File: config.mk
export PLATFORM = asap7
export DESIGN_NAME = fetch_unit_flat
export DESIGN_NICKNAME = d
export VERILOG_FILES = /design/src/rtl/fetch_unit_if.sv /design/src/rtl/fetch_unit.sv /design/src/flat_wrapper.sv
export SDC_FILE = /design/constraint.sdc
export NUM_CORES = 1
export LEC_CHECK = 0
export BUFFER_PORTS_ARGS = -buffer_cell BUFx2_ASAP7_75t_R
export CAP_MARGIN = 20
export CORE_MARGIN = 1.2
export CORE_UTILIZATION = 43
export CORNER = TC
export DETAILED_ROUTE_END_ITERATION = 8
export PLACE_DENSITY_LB_ADDON = 0.15
export SKIP_LAST_GASP = 1
export SYNTH_ARGS = -nofsm -noshare
export SYNTH_HDL_FRONTEND = slang
export SYNTH_SLANG_ARGS = --single-unit
File: constraint.sdc
# times in ps, capacitances in fF
create_clock -name clk -period 297 [get_ports clk]
set_input_delay 29.7 -clock clk [delete_from_list [all_inputs] [get_ports clk]]
set_output_delay 29.7 -clock clk [all_outputs]
set_load 0.5 [all_outputs]
File: src/rtl/fetch_unit_if.sv
// fetch_unit_if: bundles the instruction-memory port, the redirect port and
// the instruction-queue output handshake of the fetch unit.
//   imem_req/imem_addr   -> request to instruction memory (addr word aligned)
//   imem_rdata           <- instruction word, one cycle after the request
//   redirect/redirect_pc <- taken branch/jump, flushes the unit
//   out_valid/instr/pc   -> queue head
//   out_ready            <- consumer accepts the head
// master = fetch unit side, slave = memory/pipeline side.
interface fetch_unit_if;
  logic        imem_req;
  logic [31:0] imem_addr;
  logic [31:0] imem_rdata;
  logic        redirect;
  logic [31:0] redirect_pc;
  logic        out_valid;
  logic [31:0] out_instr;
  logic [31:0] out_pc;
  logic        out_ready;

  modport master (
    output imem_req, imem_addr, out_valid, out_instr, out_pc,
    input  imem_rdata, redirect, redirect_pc, out_ready
  );

  modport slave (
    input  imem_req, imem_addr, out_valid, out_instr, out_pc,
    output imem_rdata, redirect, redirect_pc, out_ready
  );
endinterface

File: src/rtl/fetch_unit.sv
// fetch_unit: sequential instruction fetcher with a DEPTH-entry instruction
// queue and credit-based issue (queued + in-flight never exceeds DEPTH, so a
// response always finds a free slot). Redirect flushes everything and restarts
// fetch at the aligned redirect_pc; reset restarts at RESET_PC.
// Ports:
//   clk  - rising-edge clock
//   rst  - synchronous active-high reset
//   bus  - fetch_unit_if.master (imem request/response, redirect, out handshake)
module fetch_unit #(
  parameter logic [31:0] RESET_PC = 32'h0000_0000,
  parameter int unsigned DEPTH    = 4
) (
  input logic          clk,
  input logic          rst,
  fetch_unit_if.master bus
);
  localparam int unsigned PW = (DEPTH > 1) ? $clog2(DEPTH) : 1;
  localparam int unsigned CW = PW + 1;
  localparam logic [CW:0] DEPTH_C = (CW + 1)'(DEPTH);

  typedef struct packed {
    logic [31:0] pc;
    logic [31:0] instr;
  } entry_t;

  logic [31:0]   fetch_pc_q, fetch_pc_d;
  logic [31:0]   infl_pc_q, infl_pc_d;
  logic          infl_q, infl_d;
  logic [CW-1:0] count_q, count_d;
  logic [PW-1:0] rd_ptr_q, rd_ptr_d;
  logic [PW-1:0] wr_ptr_q, wr_ptr_d;
  entry_t        mem_q [DEPTH];

  logic          issue, wr_en, pop;
  logic [CW:0]   credits_used;
  logic          unused_rpc;

  // Low address bits of the redirect target are forced to zero.
  assign unused_rpc = ^bus.redirect_pc[1:0];

  // Credits use registered occupancy only; a same-cycle pop frees its slot
  // for issue one cycle later.
  assign credits_used = {1'b0, count_q} + {{CW{1'b0}}, infl_q};
  assign issue        = !rst && !bus.redirect && (credits_used < DEPTH_C);
  assign wr_en        = infl_q && !bus.redirect;
  assign pop          = bus.out_valid && bus.out_ready;

  assign bus.imem_req  = issue;
  assign bus.imem_addr = fetch_pc_q;

  // Masked during reset so nothing is presented while the unit is held.
  assign bus.out_valid = (count_q != '0) && !rst;
  assign bus.out_pc    = mem_q[rd_ptr_q].pc;
  assign bus.out_instr = mem_q[rd_ptr_q].instr;

  always_comb begin
    fetch_pc_d = fetch_pc_q;
    infl_pc_d  = infl_pc_q;
    infl_d     = infl_q;
    count_d    = count_q;
    rd_ptr_d   = rd_ptr_q;
    wr_ptr_d   = wr_ptr_q;
    if (bus.redirect) begin
      // Flush: queued entries and the pending response are dropped, a
      // coincident pop is simply absorbed by the flush.
      fetch_pc_d = {bus.redirect_pc[31:2], 2'b00};
      infl_d     = 1'b0;
      count_d    = '0;
      rd_ptr_d   = '0;
      wr_ptr_d   = '0;
    end else begin
      infl_d = issue;
      if (issue) begin
        fetch_pc_d = fetch_pc_q + 32'd4;
        infl_pc_d  = fetch_pc_q;
      end
      if (wr_en) wr_ptr_d = wr_ptr_q + PW'(1);
      if (pop)   rd_ptr_d = rd_ptr_q + PW'(1);
      case ({wr_en, pop})
        2'b10:   count_d = count_q + CW'(1);
        2'b01:   count_d = count_q - CW'(1);
        default: count_d = count_q;
      endcase
    end
  end

  always_ff @(posedge clk) begin
    if (rst) begin
      fetch_pc_q <= RESET_PC;
      infl_pc_q  <= '0;
      infl_q     <= 1'b0;
      count_q    <= '0;
      rd_ptr_q   <= '0;
      wr_ptr_q   <= '0;
    end else begin
      fetch_pc_q <= fetch_pc_d;
      infl_pc_q  <= infl_pc_d;
      infl_q     <= infl_d;
      count_q    <= count_d;
      rd_ptr_q   <= rd_ptr_d;
      wr_ptr_q   <= wr_ptr_d;
    end
  end

  // Queue storage needs no reset; occupancy is tracked by count_q.
  always_ff @(posedge clk) begin
    if (!rst && wr_en) mem_q[wr_ptr_q] <= '{pc: infl_pc_q, instr: bus.imem_rdata};
  end
endmodule

File: src/flat_wrapper.sv
// flat-port wrapper written by rule: the top's interface ports become plain ports
module fetch_unit_flat 
#(
  parameter logic [31:0] RESET_PC = 32'h0000_0000,
  parameter int unsigned DEPTH    = 4
)
  (clk, rst, bus_imem_req, bus_imem_addr, bus_out_valid, bus_out_instr, bus_out_pc, bus_imem_rdata, bus_redirect, bus_redirect_pc, bus_out_ready);
  fetch_unit_if bus_i ();
  input logic clk;
  input logic rst;
  output wire logic [$bits(bus_i.imem_req)-1:0] bus_imem_req;
  output wire logic [$bits(bus_i.imem_addr)-1:0] bus_imem_addr;
  output wire logic [$bits(bus_i.out_valid)-1:0] bus_out_valid;
  output wire logic [$bits(bus_i.out_instr)-1:0] bus_out_instr;
  output wire logic [$bits(bus_i.out_pc)-1:0] bus_out_pc;
  input wire logic [$bits(bus_i.imem_rdata)-1:0] bus_imem_rdata;
  input wire logic [$bits(bus_i.redirect)-1:0] bus_redirect;
  input wire logic [$bits(bus_i.redirect_pc)-1:0] bus_redirect_pc;
  input wire logic [$bits(bus_i.out_ready)-1:0] bus_out_ready;
  assign bus_imem_req = bus_i.imem_req;
  assign bus_imem_addr = bus_i.imem_addr;
  assign bus_out_valid = bus_i.out_valid;
  assign bus_out_instr = bus_i.out_instr;
  assign bus_out_pc = bus_i.out_pc;
  assign bus_i.imem_rdata = bus_imem_rdata;
  assign bus_i.redirect = bus_redirect;
  assign bus_i.redirect_pc = bus_redirect_pc;
  assign bus_i.out_ready = bus_out_ready;
  fetch_unit #(.RESET_PC(RESET_PC), .DEPTH(DEPTH)) u_core (.clk(clk), .rst(rst), .bus(bus_i));
endmodule
==> summary.md, run 1 <==
| Metric | Value |
|---|---|
| Run status | complete, but fails checks |
| Violated checks | negative setup slack |
| Syn avg cell area | 0.1244 um2 |
| CTS Buf Count | 19 |
| Vias in the first global route | 14350 |
| Worst relative slew slack | 0.6457 |
| Top delay family on crit path | buffers and inverters |
| Pwr Total | 0.003078 W |
| GRT overflow | 0 |
| I/O pins | 166 |
| Later-pin clock latency in the skew report | 88 ps |
| Final setup violation count | 62 |
| Count leader, synth | DFFHQNx1 |
| WL/cell | 2.186 um |
| Largest net degree at the start of global routing | 63 |
| FF-to-FF End | u_core.bus.imem_addr[9] |
| Power per cell area | 11870 nW/um2 |
| Worst Hold Endpoint | u_core.mem_q[1][27] |
| Top cell type's share of synthesized area | 0.4346 |
| Total Die Area | 608.9 um2 |
| Data required, critical path | 267 ps |
| TritonCTS clock tree | built |
| Fin util | 0.5342 |
| Residual DRC count | 0 |
| R2R cell count | 8 |
| Critical hold path startpoint | bus_imem_rdata[27] |
| DP Area | 230.5 um2 |
| Share of layout cells above drive strength 1 | 0.4048 |
| Yosys top cell by area | DFFHQNx1 |
| Post-synth ARST share | 0 |
| WP data arrival | 336 ps |
| CP peak stage delay | 73 ps |
| GP Congestion | 0.5260 |
| Slowest-stage cell, CP | DFFHQNx3 |
| Wire length of the first global-routing pass | 7297 um |
| FILL cells | 2508 |
| Clock-pin slew on the worst setup and hold paths | 19 ps |
| Yosys reg bits | 318 |
| Setup slack, reg-to-reg | 7 ps |
| DR vias | 15670 |
| DRT iter0 DRCs | 310 |
| Router iterations before antenna repair | 4 |
| # clock sinks | 318 |
| Synthesized instance count | 1715 |
| Total track usage | 0.08977 |
| Core area | 485.4 um2 |
| Area Growth Syn to Fin | 21.52% |
| Clock Tree Buf Depth | 3 |
| Worst hold path depth | 4 |
| RSZ-0062 raised after global routing | true |
| Distinct cells, synth | 34 |
| Post-DP HPWL | 3007 um |
| Synthesized area | 213.4 um2 |
| Antenna Nets Post-Route | 0 |
| Period Utilization, post-route | 1.231 |
| Placement Rows | 81 |
| Final hold violation count | 0 |
| Worst Path Max Fanout | 5 |
| Setup ws final | -68.67 ps |
| Leak | 271.5 nW |
| Worst IR drop on VDD | 5.686 mV |
| Worst Tran Pin Value | 113.4 ps |
| Setup CP Type | reg2out |
| Min cycle time layout | 365.7 ps |
| CP Capture Type | output pin |
| Reg2reg start | u_core.count_q[1] |
| Crit-path cells | BUFx6f, BUFx12f, BUFx16f, NAND2x1, OA211x2, AO21x1, BUFx3 |
| Port bufs | 159 |
| Total Wirelength | 4912 um |
| # nets final | 2141 |
| Commonest cells post-synth | 318 x DFFHQNx1, 278 x AO21x1, 195 x INVx1 |
| Chip Width | 24.68 um |
| # Max-Cap Violations | 0 |
| Ant diodes | 0 |
| Clock skew | 8.801 ps |
| Clock Root Buffer | BUFx8 |
| Initial Utilization | 0.4396 |
| Top cells by area, synth | DFFHQNx1 43%, AO21x1 11%, NAND2x1 7.8% |
| Hold Crit Class | in2reg |
| FMAX | 2735 MHz |
| CTS H-tree lvls | 1 |
| Worst path bufs/invs | 4 |
| Synth warn | 1 |
| Setup_tns | -3700 ps |
| Final Max Slew Viols | 0 |
| Vias per inst | 6.972 |
| Startpoint types | flip-flop |
| WP depth | 7 |
| Main synth FF type | DFFHQNx1 |
| Sequential-to-total area share from yosys stat | 0.4346 |
| Die Height | 24.68 um |
| Final instance area | 259.3 um2 |
kinds of logic (layout without fill, tap and decap cells):
group | after synthesis | after routing | share of synthesized area
AO/OA/AOI/OAI | 555 | 555 | 0.2612
AND/OR/NAND/NOR | 505 | 505 | 0.2105
XOR/XNOR | 12 | 12 | 0.009088
flip-flops | 318 | 318 | 0.4346
other | 1 | 4 | 0.0002050
buffers and inverters | 324 | 691 | 0.08439
worst max-delay path by stage:
stage          slack (ps)                       end               startpoint
5_1_grt               -75            bus_out_pc[27]                flip-flop
3_5_place_dp           12  u_core.bus.imem_addr[27]  u_core.bus.imem_addr[9]
3_3_place_gp           14  u_core.bus.imem_addr[29]  u_core.bus.imem_addr[9]
2_1_floorplan          -4  u_core.bus.imem_addr[24]  u_core.bus.imem_addr[3]
6_report              -69            bus_out_pc[20]                flip-flop
4_1_cts               -56            bus_out_pc[10]                flip-flop
per-stage QoR:
stage / worst slack [ps] / hold slack [ps] / instances
2_1_floorplan: -3.840 / 36.41 / 1718
3_3_place_gp: 14.04 / 54.36 / 1995
3_5_place_dp: 12.44 / 54.91 / 1995
4_1_cts: -56.01 / 0.3663 / 2222
5_1_grt: -74.84 / 0.3241 / 2247
6_report: -68.67 / 2.339 / 2247
per-layer routing:
| metal | vias up | routed length, um | part of all wire | global-route usage |
|---|---|---|---|---|
| M1 | 6328 | - | - | - |
| M2 | 8540 | 2163 | 0.44 | 0.2263 |
| M3 | 702 | 2262 | 0.46 | 0.1768 |
| M4 | 97 | 389 | 0.079 | 0.02020 |
| M5 | 0 | 96 | 0.020 | 0.01425 |
| M6 | 0 | 0 | 0 | 0 |
| M7 | - | 0 | 0 | 0 |
flip-flops by register name, indices dropped and copies added, names as in the netlist, named ones only:
name and cells:
u_core.rd_ptr_q 2, u_core.wr_ptr_q 2, u_core.infl_pc_q 30, u_core.infl_q 1, u_core.count_q 3, u_core.bus.imem_addr 30, u_core.mem_q 248
worst reg2reg max path: stages (launching register included):
cell and delay [ps]:
DFFHQNx1 61, NOR3x1 23, OR3x1 39, INVx2 17, BUFx3 21, BUFx10 30
AND2x2 38, AO222x2 26, AND2x2 20
power by group:
part           internal, W  leakage, nW  switching, W
Sequential         0.00147         70.9     0.0000782
Combinational     0.000362          190      0.000231
Clock             0.000496         11.1      0.000444
Total              0.00232          271      0.000753
what timing repair did:
item,CTS,global route
setup buffers,7,3
hold endpoints to repair,162,2
pin swaps,11,12
hold buffers,182,2
setup endpoints to repair,63,74
gates resized for setup,15,74
cloned,5,20
final cells by class:
cell class,instances,area (um2),area share
multi-input combinational,1072,102.8,0.3964
clock buffer,31,7.188,0.02772
clock inverter,2,0.1750,0.0006748
tie,4,0.1750,0.0006748
tap,162,4.724,0.01822
sequential,318,92.77,0.3578
timing repair buffer,463,42.88,0.1654
inverter,195,8.573,0.03307
layout by cell type, fill, tap and decap left out, types with 76 or more instances in the layout:
cell and instances:
NOR2x1 149, OA21x2 119, BUFx2 331, DFFHQNx1 316
OA211x2 91, AO21x1 278, NAND2x1 188, AND2x2 105
BUFx3 76, INVx1 193
No activity file was read; power rests on OpenSTA's default activity.
==> inputs of run 2 (changes only) <==
- clock period: 297 -> 440 ps (I/O delays scaled with it)
==> run 2 against run 1 <==
The run now ends clean. Global-route usage shrank 0.30 points. Clock power shrank 31%. Via count decreased by 5.7%. Die area stayed put. Hold slack gained 1.5 ps. Flip-flop and latch count stayed put. Clock skew rose by 1.3 ps. Critical endpoint is now bus_out_instr[18]. Largest power group unchanged.
==> summary.md, run 2 (synthesis results as in run 1) <==
| Metric | Value |
|---|---|
| Run status | complete, no violations |
| Die Height | 24.68 um (unchanged) |
| Share of layout cells above drive strength 1 | 0.3512 (-0.05357) |
| Commonest non-fill, non-tap cell in the layout | DFFHQNx1 |
| Largest net degree at the start of global routing | 69 (+9.5%) |
| FILL cells | 2528 (+0.80%) |
| Later-pin clock latency in the skew report | 90 ps (+2 ps) |
| Worst relative slew slack | 0.3856 (-0.2600) |
| Global route hottest layer | M2 |
| Residual DRC count | 0 (unchanged) |
| CTS H-tree lvls | 1 (unchanged) |
| Router iterations before antenna repair | 4 (unchanged) |
| Leak | 230.8 nW (-15%) |
| Setup CP Type | reg2out |
| Clock Root Buffer | BUFx8 |
| Vias in the first global route | 13650 (-4.9%) |
| WP data arrival | 382 ps (+46 ps) |
| WL/cell | 2.163 um (-1.1%) |
| Final Max Slew Viols | 0 (unchanged) |
| Area occupied by multi-input gates | 102.6 um2 (-0.20%) |
| Worst Path Max Fanout | 68 (+63) |
| Worst Tran Pin Value | 196.6 ps (+83.21 ps) |
| Antenna Nets Post-Route | 0 (unchanged) |
| I/O pins | 166 (unchanged) |
| TritonCTS clock tree | built |
| CP Capture Type | output pin |
| Setup_tns | 0 ps (+3700 ps) |
| Sequential power share | 0.510 (+0.008) |
| Reg2reg start | u_core.bus.imem_addr[3] |
| # clock sinks | 318 (unchanged) |
| Chip Width | 24.68 um (unchanged) |
| Register name with the most flops | u_core.mem_q |
| GRT overflow | 0 (unchanged) |
| Period Utilization, post-route | 0.9678 |
| Startpoint types | flip-flop |
| Final setup violation count | 0 (-100%) |
| Min cycle time layout | 425.8 ps |
| M4 Use GR | 0.02246 (+0.002265) |
| Placement Rows | 81 (unchanged) |
| Sw power | 0.0005062 W (-33%) |
| Clock-pin slew on the worst setup and hold paths | 18 ps (about the same) |
| Clock skew | 10.07 ps (+1.273 ps) |
| Vias per inst | 7.098 (+1.8%) |
| Core area | 485.4 um2 (unchanged) |
| Worst IR drop on VDD | 3.706 mV (-35%) |
| Data required, critical path | 396 ps (+129 ps) |
| M2 wire length | 1985 um (-8.2%) |
| Most frequent cells in the layout | 315 x DFFHQNx1, 278 x AO21x1, 253 x BUFx2 |
| M3 usage | 0.1728 (-0.003979) |
| DRT iter0 DRCs | 311 (+0.32%) |
| Sw Share | 0.2463 (+0.001617) |
| CTS Buf Count | 19 (unchanged) |
| Combinational power share | 0.173 (-0.020) |
| Power per cell area | 8550 nW/um2 (-28%) |
| Pint | 0.001549 W (-33%) |
| Post-DP HPWL | 2904 um (-3.4%) |
| RSZ-0062 raised after global routing | false |
| Port bufs | 159 (unchanged) |
| Total Wirelength | 4501 um (-8.4%) |
| # nets final | 1976 (-7.7%) |
| M4 Wirelength | 337 um (-13%) |
| DR WL M3 | 2079 um (-8.1%) |
| Area Growth Syn to Fin | 12.65% |
| Clock network power share | 0.317 (+0.011) |
| Total track usage | 0.08681 (-0.002959) |
| FMAX | 2348 MHz |
| Clock Tree Buf Depth | 3 (unchanged) |
| Worst Hold Slack | 3.815 ps (+1.476 ps) |
| Ant diodes | 0 (unchanged) |
| # Max-Cap Violations | 0 (unchanged) |
| DR vias | 14770 (-5.7%) |
| Hold Crit Class | in2reg |
| Largest register FFs | 248 (unchanged) |
| Wire length of the first global-routing pass | 7022 um (-3.8%) |
| Initial Utilization | 0.4396 (unchanged) |
| Total Die Area | 608.9 um2 (unchanged) |
| Grt M2 use | 0.2134 (-0.01286) |
| Final hold violation count | 0 (unchanged) |
| GP Congestion | 0.5229 (-0.59%) |
| Critical hold path startpoint | bus_redirect_pc[2] |
| Sequential cell area | 92.79 um2 (about the same) |
[run 2: metal layers]
layer  up-vias  share of wire
M7           -              0
M6           0              0
M5           0          0.022
M4         102          0.075
M3         602           0.46
M2        8070           0.44
M1        5997              -
[run 2: per-stage QoR]
stage	util	worst slack (ps)	instances	instance area [um2]	power, W
6_report	0.4952	14.17	2081	240.4	0.002055
5_1_grt	0.4952	2.810	2081	240.4	0.002115
4_1_cts	0.4936	20.94	2072	239.6	0.002071
3_5_place_dp	0.4634	83.18	1949	224.9	0.001421
3_3_place_gp	0.4634	85.88	1949	224.9	0.001419
2_1_floorplan	-	122.6	1718	213.5	0.001324
[run 2: critical path: stages (launching register included)]
cell and delay (ps):
DFFHQNx3 90, BUFx10 44, OA211x2 65, AO21x1 25, BUFx2 21
[run 2: what timing repair did]
action	CTS	global route
setup buffers	0	8
hold buffers	91	1
endpoints found under the hold margin	154	2
endpoints found under the setup margin	1	10
gates resized for setup	1	0
[run 2: final timing paths]
check,end,slack [ps],depth (start not counted)
max,bus_out_instr[18],14,4
min,u_core.bus.imem_addr[2],4,3
max reg2reg,u_core.bus.imem_addr[27],85,5
min reg2reg,u_core.mem_q[2][62],54,1
[run 2: final cells by class]
cell class	count	share of cell area
multi-input cells	1072	0.4268
flip-flops and latches	318	0.3860
repair buffers	298	0.09785
inverters	195	0.03561
clock buffers	27	0.02948
well taps	162	0.01965
clock inverters	5	0.003822
tie cells	4	0.0007279
[run 2: power groups by stage]
stage	Combinational, W	Clock (W)	Sequential (W)
after floorplan	0.000255	0	0.00107
after global placement	0.000341	0	0.00108
after detailed placement	0.000344	0	0.00108
after CTS	0.000360	0.000661	0.00105
after global routing	0.000378	0.000686	0.00105
final	0.000355	0.000651	0.00105
==> inputs of run 3 (changes only) <==
- BUFFER_PORTS_ARGS: -buffer_cell BUFx2_ASAP7_75t_R -> default
- DONT_BUFFER_PORTS: default -> 1
- RECOVER_POWER: default -> 100
- REMOVE_ABC_BUFFERS: default -> 1
==> run 3 against run 2 <==
The run now ends with negative setup slack unresolved. Sequential share of layout area increased by 1.1 points. Non-clock buffer count decreased by 73. Wire length increased by 1.6%. Clock-buffer cell count increased by 3. Via count decreased by 1.5%. Global-route usage increased by 0.13 points. Setup slack got worse by 14 ps. Sequential power about the same. Clock skew decreased by 0.51 ps. Clock power increased by 1%.
==> summary.md, run 3 (synthesis results as in run 1) <==
| Metric | Value |
|---|---|
| Worst IR drop on VDD | 3.677 mV (-0.76%) |
| Residual DRC count | 0 (unchanged) |
| RSZ-0062 raised after global routing | false |
| Data required, critical path | 396 ps (about the same) |
| Share of layout cells above drive strength 1 | 0.3245 (-0.02674) |
| Commonest non-fill, non-tap cell in the layout | DFFHQNx1 |
| Worst Hold Slack | 3.437 ps (-0.3781 ps) |
| Setup slack, reg-to-reg | 41 ps (-43 ps) |
| Sw power | 0.0004857 W (-4.0%) |
| Total Wirelength | 4572 um (+1.6%) |
| # Max-Cap Violations | 0 (unchanged) |
| R2R cell count | 8 (+3) |
| CP Capture Type | output pin |
| Initial Utilization | 0.4396 (unchanged) |
| DR vias | 14540 (-1.5%) |
| Later-pin clock latency in the skew report | 89 ps (about the same) |
| Largest net degree at the start of global routing | 75 (+8.7%) |
| Largest register FFs | 248 (unchanged) |
| Critical hold path startpoint | bus_imem_rdata[3] |
| Router iterations before antenna repair | 4 (unchanged) |
| Slowest-stage cell, CP | DFFHQNx3 |
| Die Height | 24.68 um (unchanged) |
| Register name with the most flops | u_core.mem_q |
| Post-Place Cells | 1777 (-8.8%) |
| Period Utilization, post-route | 1.001 (+0.03279) |
| Total track usage | 0.08809 (+0.001279) |
| Pint | 0.001533 W (-0.98%) |
| Worst relative slew slack | 0.1899 (-0.1957) |
| Area Growth Syn to Fin | 9.580% |
| Clock Tree Buf Depth | 3 (unchanged) |
| Core area | 485.4 um2 (unchanged) |
| Sequential power share | 0.519 (+0.009) |
| GP Congestion | 0.5361 (+2.5%) |
| Violated checks | negative setup slack |
| FMAX | 2271 MHz (-3.3%) |
| Clock-pin slew on the worst setup and hold paths | 20 ps (+2 ps) |
| Clock skew | 9.568 ps (-0.5071 ps) |
| Worst Tran Pin Value | 259.2 ps (+62.62 ps) |
| Crit-path cells | BUFx24, OA211x2, AO21x1 |
| FILL cells | 2559 (+1.2%) |
| Startpoint types | flip-flop |
| Leak | 222.9 nW (-3.4%) |
| Vias in the first global route | 13330 (-2.4%) |
| Final Max Slew Viols | 0 (unchanged) |
| CP peak stage delay | 110 ps (+20 ps) |
| Pwr Total | 0.002019 W (-1.7%) |
| Clock Root Buffer | BUFx8 |
| Hold Crit Class | in2reg |
| WP data arrival | 396 ps (+14 ps) |
| Non-filler cells in the finished layout | 2008 (-3.5%) |
| Worst hold path depth | 3 (unchanged) |
| GRT overflow | 0 (unchanged) |
| # nets final | 1903 (-3.7%) |
| TritonCTS clock tree | built |
| Post-DP HPWL | 2806 um (-3.4%) |
| Antenna Nets Post-Route | 0 (unchanged) |
| Power per cell area | 8637 nW/um2 (+1.0%) |
| Vias per inst | 7.243 (+2.0%) |
| Chip Width | 24.68 um (unchanged) |
| Wire length of the first global-routing pass | 7011 um (-0.16%) |
| Run status | complete, but fails checks |
| FF-to-FF End | u_core.bus.imem_addr[9] |
| DRT iter0 DRCs | 321 (+3.2%) |
| Port bufs | 0 (-100%) |
| WL/cell | 2.277 um (+5.3%) |
| Setup bufs post-CTS | 0 (unchanged) |
| Min cycle time layout | 440.3 ps (+14.43 ps) |
| Ant diodes | 0 (unchanged) |
| Final setup violation count | 1 (+1) |
| Setup ws final | -0.2572 ps (-14.43 ps) |
| I/O pins | 166 (unchanged) |
| Worst Path Max Fanout | 60 (-12%) |
| Setup CP Type | reg2out |
| Placement Rows | 81 (unchanged) |
| CTS H-tree lvls | 1 (unchanged) |
| # clock sinks | 318 (unchanged) |
| Final hold violation count | 0 (unchanged) |
| Most frequent cells in the layout | 316 x DFFHQNx1, 278 x AO21x1, 217 x BUFx2 |
| Sw Share | 0.2405 (-0.005788) |
| Combinational power share | 0.156 (-0.017) |
| Fin util | 0.4817 (-0.01349) |
| Clock network power share | 0.326 (+0.009) |
| Total Die Area | 608.9 um2 (unchanged) |
| CTS Buf Count | 19 (unchanged) |
| Worst Hold Endpoint | u_core.mem_q[1][3] |
| Reg2reg start | u_core.count_q[0] |
==> run 3: cell types whose count changed in the layout (fill, tap and decap cells not counted), moves of 2 or more <==
cell,delta
BUFx2,-36
BUFx3,-25
BUFx6f,-10
CKINVDCx6p67,-2
==> run 3: layer usage <==
layer  share of wire  wire length, um  global-route usage
M2              0.41             1876              0.2045
M3              0.47             2145              0.1779
M4             0.087              400             0.02718
M5             0.033              149             0.02029
M6                 0                0                   0
M7                 0                0                   0
==> run 3: critical path: cells and delay by family, from the launching register on <==
kind	cells	cell delay, ps
compound gates	2	94
flops	1	110
buf+inv	1	52
==> run 3: area by class of cell <==
type	count	area, um2	share of cell area
flip-flops and latches	318	92.77	0.3968
repair buffers	225	17.34	0.07415
well taps	162	4.724	0.02020
tie cells	4	0.1750	0.0007483
clock inverters	2	0.1458	0.0006236
inverters	195	8.544	0.03654
multi-input cells	1072	102.6	0.4388
clock buffers	30	7.523	0.03218
==> run 3: how the worst max path moves through the flow <==
stage,start,endpoint,slack (ps)
global route,u_core.count_q[0],bus_imem_req,7
CTS,flip-flop,bus_out_instr[20],28
detailed placement,u_core.bus.imem_addr[3],u_core.bus.imem_addr[27],100
global placement,u_core.bus.imem_addr[3],u_core.bus.imem_addr[20],100
finish,flip-flop,bus_out_instr[20],-0.3
floorplan,flip-flop,bus_out_instr[0],-598
==> run 3: repair_timing <==
item | 4_1_cts | 5_1_grt
hold buffers | 198 | 1
resized for setup | 0 | 0
hold endpoints to repair | 165 | 1
==> run 3: metrics by stage <==
stage / TNS, ps / setup slack [ps] / instance area (um2)
floorplan: -51842 / -598.3 / 204.0
global placement: 0 / 100.4 / 212.0
detailed placement: 0 / 100.1 / 212.0
CTS: 0 / 28.23 / 234.1
global route: 0 / 7.080 / 233.8
finish: -0.2572 / -0.2572 / 233.8
==> run 3: power groups by stage <==
stage	combinational [W]	sequential, W	clock (W)
floorplan	0.000248	0.00107	0
global placement	0.000277	0.00108	0
detailed placement	0.000279	0.00108	0
CTS	0.000319	0.00105	0.000667
global route	0.000336	0.00105	0.000692
finish	0.000314	0.00105	0.000658
